### src/rtl/flags_ctx_ctrl_pkg.sv
// Shared definitions for the CCR flags context sequencer.
package flags_ctx_ctrl_pkg;

    // Width of one flags word {v,c,n,z}
    localparam int FLAG_W = 4;

    // Bit positions inside a flags word
    localparam int FLAG_Z = 0;
    localparam int FLAG_N = 1;
    localparam int FLAG_C = 2;
    localparam int FLAG_V = 3;

    typedef enum logic [1:0] {
        ST_IDLE   = 2'd0,
        ST_PUSH   = 2'd1,
        ST_VECTOR = 2'd2,
        ST_POP    = 2'd3
    } state_t;

endpackage

### src/rtl/flags_ctx_ctrl_flag_stack.sv
// LIFO of saved flag words; dout always shows the top entry (0 when empty).
module flags_ctx_ctrl_flag_stack
    import flags_ctx_ctrl_pkg::*;
#(
    parameter int DEPTH  = 4,
    parameter int FLAG_W = flags_ctx_ctrl_pkg::FLAG_W
) (
    input  logic                       clk,
    input  logic                       rst_n,
    input  logic                       push,
    input  logic                       pop,
    input  logic [FLAG_W-1:0]          din,
    output logic [FLAG_W-1:0]          dout,
    output logic [$clog2(DEPTH):0]     count
);
    localparam int AW = $clog2(DEPTH);
    localparam int CW = AW + 1;
    localparam logic [CW-1:0] FULL = CW'(DEPTH);

    logic [FLAG_W-1:0] mem [DEPTH];
    logic [AW-1:0]     top_idx;

    assign top_idx = AW'(count - CW'(1));

    // Push/pop with saturating guards so the pointer never wraps
    always_ff @(posedge clk or negedge rst_n) begin
        if (!rst_n) begin
            count <= '0;
            for (int i = 0; i < DEPTH; i++) begin
                mem[i] <= '0;
            end
        end else if (push && (count < FULL)) begin
            mem[count[AW-1:0]] <= din;
            count              <= count + CW'(1);
        end else if (pop && (count != '0)) begin
            count <= count - CW'(1);
        end
    end

    // Top-of-stack read
    always_comb begin
        dout = '0;
        if (count != '0) begin
            dout = mem[top_idx];
        end
    end

endmodule

### src/rtl/flags_ctx_ctrl.sv
// Context sequencer: saves CCR flags on interrupt entry, restores them on RTI.
//
//  state  | meaning
//  IDLE   | waiting for rti or an acceptable interrupt
//  PUSH   | save_flags strobe, live flags written to the stack
//  VECTOR | vec_req held until the vector fetch completes
//  POP    | restore_flags strobe, top of stack presented on restore_value
module flags_ctx_ctrl
    import flags_ctx_ctrl_pkg::*;
#(
    parameter int FLAG_W  = flags_ctx_ctrl_pkg::FLAG_W,
    parameter int DEPTH   = 4,
    parameter bit NEST_EN = 1'b1
) (
    input  logic                    clk,
    input  logic                    rst_n,
    input  logic                    irq_req,
    input  logic                    irq_en,
    input  logic                    rti,
    input  logic [FLAG_W-1:0]       flags_in,
    input  logic                    vec_ack,
    input  logic                    err_clr,
    output logic                    save_flags,
    output logic                    restore_flags,
    output logic [FLAG_W-1:0]       restore_value,
    output logic                    vec_req,
    output logic                    irq_ack,
    output logic                    stall,
    output logic [$clog2(DEPTH):0]  depth,
    output logic                    ovf_err,
    output logic                    unf_err
);
    localparam int CW = $clog2(DEPTH) + 1;
    localparam logic [CW-1:0] FULL = CW'(DEPTH);

    state_t            state, state_nx;
    logic [FLAG_W-1:0] top;
    logic              empty, full, irq_live, accept;
    logic              ovf_set, unf_set;

    assign empty = (depth == '0);
    assign full  = (depth == FULL);
    // The requester drops irq_req only after seeing irq_ack, so the ack
    // cycle must not count as a fresh request.
    assign irq_live = irq_req & irq_en & ~irq_ack;
    assign accept   = ~full & (NEST_EN | empty);
    assign ovf_set  = (state == ST_IDLE) & ~rti & irq_live & full;
    assign unf_set  = (state == ST_IDLE) & rti & empty;

    flags_ctx_ctrl_flag_stack #(
        .DEPTH  (DEPTH),
        .FLAG_W (FLAG_W)
    ) u_stack (
        .clk   (clk),
        .rst_n (rst_n),
        .push  (state == ST_PUSH),
        .pop   (state == ST_POP),
        .din   (flags_in),
        .dout  (top),
        .count (depth)
    );

    // State register
    always_ff @(posedge clk or negedge rst_n) begin
        if (!rst_n) begin
            state <= ST_IDLE;
        end else begin
            state <= state_nx;
        end
    end

    // Next-state and Moore output decode
    always_comb begin
        state_nx      = state;
        save_flags    = 1'b0;
        restore_flags = 1'b0;
        restore_value = '0;
        vec_req       = 1'b0;
        stall         = 1'b0;
        case (state)
            ST_IDLE: begin
                if (rti && !empty) begin
                    state_nx = ST_POP;
                end else if (!rti && irq_live && accept) begin
                    state_nx = ST_PUSH;
                end
            end
            ST_PUSH: begin
                save_flags = 1'b1;
                stall      = 1'b1;
                state_nx   = ST_VECTOR;
            end
            ST_VECTOR: begin
                vec_req = 1'b1;
                stall   = 1'b1;
                if (vec_ack) begin
                    state_nx = ST_IDLE;
                end
            end
            ST_POP: begin
                restore_flags = 1'b1;
                restore_value = top;
                stall         = 1'b1;
                state_nx      = ST_IDLE;
            end
            default: state_nx = ST_IDLE;
        endcase
    end

    // Acknowledge pulse one cycle after the vector fetch completes
    always_ff @(posedge clk or negedge rst_n) begin
        if (!rst_n) begin
            irq_ack <= 1'b0;
        end else begin
            irq_ack <= (state == ST_VECTOR) & vec_ack;
        end
    end

    // Sticky error flags; a clear wins over a same-cycle set
    always_ff @(posedge clk or negedge rst_n) begin
        if (!rst_n) begin
            ovf_err <= 1'b0;
            unf_err <= 1'b0;
        end else if (err_clr) begin
            ovf_err <= 1'b0;
            unf_err <= 1'b0;
        end else begin
            if (ovf_set) ovf_err <= 1'b1;
            if (unf_set) unf_err <= 1'b1;
        end
    end

endmodule

### config.mk
export PLATFORM = asap7
export DESIGN_NAME = flags_ctx_ctrl
export DESIGN_NICKNAME = d
export VERILOG_FILES = /design/src/rtl/flags_ctx_ctrl_pkg.sv /design/src/rtl/flags_ctx_ctrl_flag_stack.sv /design/src/rtl/flags_ctx_ctrl.sv
export SDC_FILE = /design/constraint.sdc
export NUM_CORES = 1
export LEC_CHECK = 0
export ABC_AREA = 1
export BUFFER_PORTS_ARGS = -buffer_cell BUFx2_ASAP7_75t_R
export CORE_UTILIZATION = 55
export CORNER = BC
export CTS_CLUSTER_DIAMETER = 25
export DETAILED_ROUTE_END_ITERATION = 16
export PLACE_DENSITY_LB_ADDON = 0.12
export SETUP_SLACK_MARGIN = 5.0
export SLEW_MARGIN = 10
export SYNTH_ARGS = -nofsm -noshare
export SYNTH_HDL_FRONTEND = slang
export SYNTH_SLANG_ARGS = --single-unit
### constraint.sdc
# times in ps, capacitances in fF
create_clock -name clk -period 220 [get_ports clk]
set_clock_uncertainty 5 [all_clocks]
set_input_delay 11 -clock clk [delete_from_list [all_inputs] [get_ports clk]]
set_output_delay 11 -clock clk [all_outputs]
set_load 5 [all_outputs]
==> flow_summary_export.csv, run 1 <==
group,metric,value,unit
floorplan,die_height,8.25,um
worst_setup_path,cp-start-kind,"register",
yosys,synth_top_flop_cell,"DFFASRHQNx1",
yosys,syn-cell-area,21.5,um^2
global_routing,grt_start_max_net_pins,25,
finish,final_util,73.0,%
routing,first_pass_iters,2,
global_routing,grt_pass1_vias,1501,
flow_run,cap_violations,0,
yosys,yosys.area.top_type,"DFFASRHQNx1",
sta,setup_tns,0,ps
global_routing,grt_pass1_wl,666,um
worst_setup_path,critical_path.max_stage_delay,62,ps
power,clkPwrFrac,8.7,%
worst_setup_path,crit_arrival,188,ps
cts,htree_levels,1,
power,internal_power,0.000536,W
sta,setup_violations,0,
yosys,syn_inst,160,
yosys,synth_common_cells,"INVx1 (29), DFFASRHQNx1 (24), NOR2x1 (20)",
cts,cts_root_buffer,"BUFx2",
cts,clkLatencyLatePin,36,ps
place,numPortBuffers,24,
finish,finish.net_count,233,
worst_setup_path,required,204,ps
routing,wl_per_cell,1.51,um
worst_setup_path,r2r_start,"state[0]",
yosys,ys_types,21,
power,p_sw_share,47.5,%
floorplan,rows,22,
power,finalPower,0.00102,W
worst_setup_path,crit_end,"restore_value[0]",
power,power_frac_comb,59.9,%
cts,cts_buffers,3,
cts,cts_tree,"built",
routing,vias,1598,
worst_setup_path,critical_path_class,"register to output port",
routing,drtAntennaViolNets,0,
finish,diodes,0,
sta,period_share,92.9,%
power,p_leak,13.1,nW
worst_setup_path,cp_max_fo,7,
floorplan,start_util,58.3,%
yosys,ys_ff_latch,24,
worst_setup_path,r2r_end,"u_stack.count[0]",
yosys,synth.top_cell.area_share,42.3,%
worst_setup_path,critPathBufInv,2,
cts,clkTransAtPathRegs,29,ps
worst_setup_path,startpoint,"u_stack.count[2]",
power,p_per_area,37900,nW/um^2
yosys,synthTopCellsByArea,"DFFASRHQNx1 (42%), NOR2x1 (8.1%), OA21x2 (8.1%), INVx1 (5.9%), AND4x1 (5.7%)",
cts,cts.sinks,24,
finish,area_delta_synth_final,25.1,%
finish,n_fill_cell,189,
place,place_hpwl,311,um
sta,period_needed,204,ps
min_path,hold_path_class,"input pin to register",
place,gp_congestion,0.523,
yosys,yosys_warnings,1,
worst_setup_path,end_kind,"output port",
yosys,synth-async-reset-ratio,100,%
worst_setup_path,r2r_cells,5,
yosys,syn_avg_cell_area,0.134,um^2
finish,fin_cells,265,
floorplan,pin_count,25,
worst_setup_path,crit_family,"flip-flops",
routing,wirelength,401,um
yosys,yosysSeqAreaShare,42.3,%
run_status,status,"finished clean",
finish,drive_above_1_share,33.9,%
floorplan,core-area,36.9,um^2
cts,clk_path_buf_depth,2,
place,dp_cells,247,
yosys,synth.most_common_cell,"INVx1",
worst_setup_path,cp.depth,4,
sta,worstMarginPinSlew,77.1,ps
worst_setup_path,crit_slowest_cell,"DFFASRHQNx1",
floorplan,die_area,68.1,um^2
routing,via_per_inst,6.03,
worst_setup_path,crit_path_cell_trace,"INVx2 -> OAI21x1 -> AOI21x1 -> BUFx2",
global_routing,overflow,0,
sta,slew_violations,0,
worst_setup_path,r2r_setup_slack,31,ps
sta,fmax,4890,MHz
sta,maxSlewHeadroom,75.9,%
sta,rsz0062_at_grt,"no",
floorplan,die_x,8.25,um
sta,hold_violations,0,
power,p_sw,0.000484,W
power,ir_drop,10300,uV
routing,drt_iter0_drc,28,
power,sequentialPowerShare,31.5,%
routing,route.detailed.drc,0,
global_routing,grt_usage,7.67,%
## tightest hold or removal path, stage by stage
cell	delay [ps]
BUFx2	11
NAND2x1	9
NOR3x1	10
NAND2x1	10
AOI21x1	8
## through the flow
stage	worst slack, ps	instance area (um^2)	hold WS [ps]
after global placement	39.2	25.2	13.7
after global routing	9.49	26.9	1.71
after detailed placement	35.9	25.2	14.2
after floorplan	36.6	22.5	-10.9
after CTS	16.3	26.8	0.748
final	15.6	26.9	3.00
## cell families after synthesis
logic type	share of synthesized area [%]
AND/OR/NAND/NOR	25.6
buffers and inverters	10.0
AO/OA/AOI/OAI	20.4
flip-flops	42.3
XOR/XNOR	1.49
other	0.203
## cells in the final DEF (no fill, tap or decap), types with 2 or more instances in the layout
cell type    count
AND3x1           5
AND4x1          12
AOI21x1          8
AOI22x1          8
BUFx2           39
BUFx3            3
BUFx6f           2
DFFASRHQNx1     24
INVx1           29
INVx2            4
NAND2x1          8
NAND3x1          3
NOR2x1          18
NOR2x2           5
NOR3x1           2
OA21x2          17
OAI21x1          4
TIEHIx1         24
XOR2x2           2
## area by class of cell
cell class	instances	area, um^2	area share [%]
inverters	34	1.59	5.90
well taps	44	1.28	4.77
clock buffers	4	0.394	1.46
repair buffers	41	3.18	11.8
multi-input cells	94	10.3	38.4
flip-flops and latches	24	9.10	33.8
tie cells	24	1.05	3.90
## worst min path at each step
stage / start / end / slack [ps] / depth (start not counted)
finish: irq_req / state[0] / 3 / 5
global route: vec_ack / irq_ack / 2 / 4
CTS: rst_n / unf_err / 0.7 / 3
detailed placement: err_clr / ovf_err / 14 / 2
global placement: err_clr / ovf_err / 14 / 2
floorplan: rst_n / irq_ack / -11 / 0
## routing by layer
layer | routed length [um] | global-route usage, % | share of wire, %
M7 | 0 | 0 | 0
M5 | 16 | 2.13 | 4.0
M4 | 45 | 1.97 | 11
M3 | 200 | 15.2 | 50
M2 | 138 | 18.2 | 34
M6 | 0 | 0 | 0
## repair_timing
item                                    4_1_cts  5_1_grt
hold buffers                                 11        1
setup buffers                                 2        0
endpoints found under the setup margin        4        0
hold endpoints to repair                     29        1
resized for setup                             2        0
## power groups by stage
stage / clock (W) / sequential [W] / combinational [W]
after global routing: 0.0000934 / 0.000325 / 0.000633
final: 0.0000883 / 0.000321 / 0.000611
after CTS: 0.0000899 / 0.000320 / 0.000611
after floorplan: 0 / 0.000325 / 0.000527
after global placement: 0 / 0.000342 / 0.000556
after detailed placement: 0 / 0.000344 / 0.000563
## flip-flops by register name (all words and copies together) (netlist names)
name and cells:
u_stack.mem 16, u_stack.count 3, state 2, irq_ack 1, ovf_err 1, unf_err 1
Power figures use the tool's default switching activity.
==> run 2: changes to the inputs <==
--- a/config.mk
+++ b/config.mk
@@ -7,7 +7,9 @@
 export LEC_CHECK = 0
 export ABC_AREA = 1
 export BUFFER_PORTS_ARGS = -buffer_cell BUFx2_ASAP7_75t_R
-export CORE_UTILIZATION = 55
+export CELL_PAD_IN_SITES_DETAIL_PLACEMENT = 1
+export CELL_PAD_IN_SITES_GLOBAL_PLACEMENT = 1
+export CORE_UTILIZATION = 45
 export CORNER = BC
 export CTS_CLUSTER_DIAMETER = 25
 export DETAILED_ROUTE_END_ITERATION = 16
==> flow_summary_export.csv, run 2 (synthesis results as in run 1) <==
group,metric,value,unit
run_status,status,"finished clean",
finish,diodes,0,
sta,hold_violations,0,
cts,cts_root_buffer,"BUFx2",
worst_setup_path,crit_slowest_cell,"DFFASRHQNx1",
cts,cts_tree,"built",
floorplan,die_x,8.91,um
sta,rsz0062_at_grt,"no",
place,numPortBuffers,24,
routing,route.detailed.drc,0,
power,p_leak,13.3,nW
finish,finish.net_count,238,
place,place_hpwl,365,um
worst_setup_path,critical_path_class,"register to output port",
routing,wl_per_cell,1.69,um
finish,top_register,"u_stack.mem",
finish,area_delta_synth_final,27.0,%
global_routing,grt_pass1_wl,756,um
sta,fmax,4840,MHz
worst_setup_path,cp-start-kind,"register",
routing,via_per_inst,5.83,
worst_setup_path,required,204,ps
finish,stdcell_area,27.3,um^2
sta,period_needed,207,ps
global_routing,grt_pass1_vias,1627,
floorplan,rows,25,
cts,clk_path_buf_depth,2,
floorplan,die_area,79.4,um^2
cts,clkLatencyLatePin,35,ps
floorplan,start_util,46.5,%
worst_setup_path,end_kind,"output port",
global_routing,grt_start_max_net_pins,25,
floorplan,core-area,46.3,um^2
finish,layout_common_cells,"BUFx2 (38), INVx1 (29), DFFASRHQNx1 (24), TIEHIx1 (24), NOR2x1 (19)",
min_path,hold_path_class,"input pin to register",
flow_run,cap_violations,0,
sta,period_share,94.0,%
power,ir_drop,5540,uV
sta,setup_tns,0,ps
routing,wirelength,464,um
sta,slew_violations,0,
global_routing,grt_usage,7.55,%
worst_setup_path,critPathBufInv,3,
finish,final_common_cell,"BUFx2",
floorplan,die_height,8.91,um
cts,cts_buffers,3,
routing,drt_iter0_drc,30,
cts,htree_levels,1,
finish,reg.largest.list,"u_stack.mem: 16 flops, u_stack.count: 3 flops, state: 2 flops",
sta,setup_violations,0,
routing,vias,1603,
routing,drtAntennaViolNets,0,
global_routing,overflow,0,
sta,maxSlewHeadroom,76.3,%
floorplan,pin_count,25,
worst_setup_path,crit_arrival,191,ps
worst_setup_path,cp_max_fo,7,
place,gp_congestion,0.504,
power,p_per_area,37600,nW/um^2
finish,n_fill_cell,358,
worst_setup_path,crit_family,"buffers and inverters",
finish,drive_above_1_share,34.7,%
worst_setup_path,crit_path_cell_trace,"BUFx6f -> NOR2x1 -> BUFx3 -> AOI22x1 -> AOI21x1 -> BUFx2",
routing,first_pass_iters,3,
place,place_area,25.7,um^2
cts,cts.sinks,24,
finish,largest_reg_flops,16,
cts,clkTransAtPathRegs,28,ps
sta,worstMarginPinSlew,76.0,ps
worst_setup_path,critical_path.max_stage_delay,46,ps
## run 2: per-layer routing
metal  global-route usage [%]  wire, um  vias up  part of all wire [%]
M7                          0         0        -                     0
M6                          0         0        0                     0
M5                       2.42        16        0                   3.4
M4                       1.63        32       25                   6.9
M3                       15.9       236       93                    51
M2                       16.5       179      861                    39
M1                          -         -      624                     -
## run 2: repair_timing
item | in CTS | in global routing
setup buffers | 3 | 2
endpoints found under the hold margin | 29 | 0
gates resized for setup | 0 | 1
endpoints found under the setup margin | 4 | 4
pin swaps | 0 | 0
hold buffers | 11 | 0
## run 2: path summary, 6_finish.rpt
| kind | to | from | cells past startpoint | slack (ps) |
|---|---|---|---|---|
| max | restore_value[3] | u_stack.count[1] | 6 | 13 |
| min | state[0] | irq_en | 5 | 0.8 |
| max reg2reg | u_stack.mem[1] | state[1] | 4 | 41 |
| min reg2reg | ovf_err | ovf_err | 1 | 36 |
| max in group asynchronous | u_stack.mem[10] | rst_n | 4 | 181 |
| min in group asynchronous | u_stack.mem[5] | rst_n | 4 | 12 |
## run 2: tightest hold or removal path: cells and delay by family
family	cells	cell delay (ps)
simple gates	3	26
buf+inv	1	11
compound gates	1	8
## run 2: through the flow
step           utilization (%)  power [W]  hold slack [ps]  cells  setup WS (ps)
2_1_floorplan                -   0.000851            -10.9    183           36.6
4_1_cts                   58.5    0.00102            0.598    273           8.23
5_1_grt                   59.0    0.00106             1.01    275           6.45
6_report                  59.0    0.00103            0.833    275           13.2
3_5_place_dp              55.5   0.000928             13.9    256           31.9
3_3_place_gp              55.5   0.000920             13.6    256           34.1
## run 2: final cells by class
| class | instances | area (um^2) | share of cell area, % |
|---|---|---|---|
| clock buffer | 3 | 0.219 | 0.801 |
| inverter | 34 | 1.59 | 5.82 |
| multi-input combinational | 94 | 10.3 | 37.6 |
| sequential | 24 | 9.10 | 33.3 |
| timing repair buffer | 46 | 3.63 | 13.3 |
| tie | 24 | 1.05 | 3.84 |
| tap | 50 | 1.46 | 5.34 |
## run 2: where the power goes
group	switching, W	internal (W)	total, W
registers	0.0000508	0.000263	0.000313
logic	0.000393	0.000256	0.000649
clock network	0.0000464	0.0000188	0.0000652
total	0.000490	0.000537	0.00103
==> run 3: changes to the inputs <==
--- a/config.mk
+++ b/config.mk
@@ -9,11 +9,13 @@
 export BUFFER_PORTS_ARGS = -buffer_cell BUFx2_ASAP7_75t_R
 export CELL_PAD_IN_SITES_DETAIL_PLACEMENT = 1
 export CELL_PAD_IN_SITES_GLOBAL_PLACEMENT = 1
+export CORE_MARGIN = 1.2
 export CORE_UTILIZATION = 45
 export CORNER = BC
 export CTS_CLUSTER_DIAMETER = 25
 export DETAILED_ROUTE_END_ITERATION = 16
-export PLACE_DENSITY_LB_ADDON = 0.12
+export GPL_TIMING_DRIVEN = 0
+export PLACE_DENSITY_LB_ADDON = 0.1
 export SETUP_SLACK_MARGIN = 5.0
 export SLEW_MARGIN = 10
 export SYNTH_ARGS = -nofsm -noshare
==> flow_summary_export.csv, run 3 (synthesis results as in run 1) <==
group,metric,value,unit
floorplan,core-area,46.3,um^2
routing,first_pass_iters,3,
power,p_sw,0.000504,W
finish,top_register,"u_stack.mem",
power,p_sw_share,47.2,%
cts,cts_tree,"built",
sta,fin_ws,10.4,ps
routing,drt_iter0_drc,10,
power,p_per_area,38800,nW/um^2
finish,area_delta_synth_final,27.9,%
routing,drtAntennaViolNets,0,
place,place_ws,20.7,ps
place,gp_congestion,0.504,
power,internal_power,0.000563,W
floorplan,pin_count,25,
global_routing,grt_pass1_vias,1567,
worst_setup_path,r2r_end,"u_stack.count[0]",
finish,final_common_cell,"BUFx2",
worst_setup_path,cp-start-kind,"register",
worst_setup_path,r2r_start,"u_stack.count[1]",
routing,via_per_inst,5.85,
global_routing,grt_start_max_net_pins,25,
finish,reg.largest.list,"u_stack.mem: 16 flops, u_stack.count: 3 flops, state: 2 flops",
routing,wirelength,467,um
sta,hold_violations,4,
sta,maxSlewHeadroom,75.2,%
sta,timing.hold.ws,-1.77,ps
routing,route.detailed.drc,0,
power,finalPower,0.00107,W
routing,wl_m2,173,um
cts,clkLatencyLatePin,37,ps
cts,clk_path_buf_depth,2,
worst_setup_path,r2r_cells,6,
power,sequentialPowerShare,29.5,%
cts,htree_levels,1,
sta,period_share,95.3,%
finish,diodes,0,
finish,drive_above_1_share,35.7,%
floorplan,die_x,9.31,um
cts,cts_buffers,3,
routing,wl_m3,238,um
finish,largest_reg_flops,16,
place,numPortBuffers,24,
power,power_frac_comb,62.1,%
finish,n_fill_cell,367,
worst_setup_path,critical_path_class,"register to output port",
place,place_hpwl,343,um
global_routing,grt_pass1_wl,754,um
cts,cts.sinks,24,
worst_setup_path,required,204,ps
power,clkPwrFrac,8.5,%
worst_setup_path,crit_arrival,194,ps
run_status,violations,"negative hold slack",
sta,worstMarginPinSlew,79.4,ps
sta,setup_violations,0,
min_path,hold_path_class,"input pin to asynchronous set/reset pin",
worst_setup_path,end_kind,"output port",
cts,cts_root_buffer,"BUFx2",
finish,finish.net_count,239,
global_routing,grt_usage,6.77,%
sta,rsz0062_at_grt,"yes",
floorplan,start_util,46.5,%
sta,slew_violations,0,
flow_run,cap_violations,0,
run_status,status,"complete, but fails checks",
sta,fmax,4770,MHz
floorplan,rows,25,
sta,period_needed,210,ps
routing,vias,1621,
finish,layout_common_cells,"BUFx2 (42), INVx1 (29), DFFASRHQNx1 (24), TIEHIx1 (24), NOR2x1 (18)",
power,ir_drop,6530,uV
worst_setup_path,cp_max_fo,7,
floorplan,die_area,86.7,um^2
floorplan,die_height,9.31,um
sta,setup_tns,0,ps
routing,wl_per_cell,1.69,um
global_routing,overflow,0,
routing,wl_m4,30,um
power,p_leak,13.5,nW
cts,clkTransAtPathRegs,31,ps
worst_setup_path,r2r_setup_slack,32,ps
-- run 3: power groups by stage --
| stage | registers, W | clock network, W | logic (W) |
|---|---|---|---|
| after floorplan | 0.000325 | 0 | 0.000527 |
| after global placement | 0.000329 | 0 | 0.000612 |
| after detailed placement | 0.000332 | 0 | 0.000620 |
| after CTS | 0.000314 | 0.0000910 | 0.000647 |
| after global routing | 0.000319 | 0.0000960 | 0.000696 |
| final | 0.000314 | 0.0000903 | 0.000663 |
-- run 3: worst max path at each step --
stage / startpoint / endpoint / slack (ps) / cells past startpoint
global placement: u_stack.count[0] / u_stack.count[0] / 24 / 4
finish: u_stack.count[1] / restore_value[3] / 10 / 6
detailed placement: u_stack.count[0] / u_stack.count[0] / 21 / 4
floorplan: u_stack.count[0] / u_stack.count[0] / 37 / 4
CTS: u_stack.count[0] / restore_value[1] / 8 / 5
global route: u_stack.count[1] / restore_value[3] / 4 / 6
-- run 3: final cells by class --
| class | count | area (um^2) | share of cell area (%) |
|---|---|---|---|
| plain buffers | 7 | 0.569 | 2.07 |
| multi-input cells | 94 | 10.3 | 37.5 |
| inverters | 34 | 1.59 | 5.78 |
| tie cells | 24 | 1.05 | 3.82 |
| repair buffers | 40 | 3.03 | 11.0 |
| flip-flops and latches | 24 | 9.10 | 33.1 |
| well taps | 50 | 1.46 | 5.30 |
| clock buffers | 4 | 0.394 | 1.43 |
-- run 3: stage by stage --
step | utilization [%] | cell area [um^2] | std cells
after floorplan | - | 22.5 | 183
after global placement | 55.6 | 25.7 | 257
after detailed placement | 55.6 | 25.7 | 257
after CTS | 58.6 | 27.1 | 274
after global routing | 59.4 | 27.5 | 277
final | 59.4 | 27.5 | 277
-- run 3: critical path, cell delays in order (launching register included) --
cell	delay (ps)
DFFASRHQNx1	44
BUFx3	22
NAND2x2	21
INVx2	18
AOI22x1	18
AOI21x1	8
BUFx2	22
-- run 3: repair_timing --
item                                   CTS  global route
setup endpoints to repair                4             4
setup buffers                            1             3
pin swaps                                0             2
gates resized for setup                  0             2
endpoints found under the hold margin   29             0
hold buffers                            12             0
-- run 3: metal layers --
| metal | part of all wire (%) | GRT usage [%] | up-vias |
|---|---|---|---|
| M3 | 51 | 13.6 | 88 |
| M4 | 6.4 | 1.54 | 21 |
| M5 | 5.1 | 2.96 | 0 |
| M6 | 0 | 0 | 0 |
| M2 | 37 | 14.9 | 885 |
| M1 | - | - | 627 |
| M7 | 0 | 0 | - |
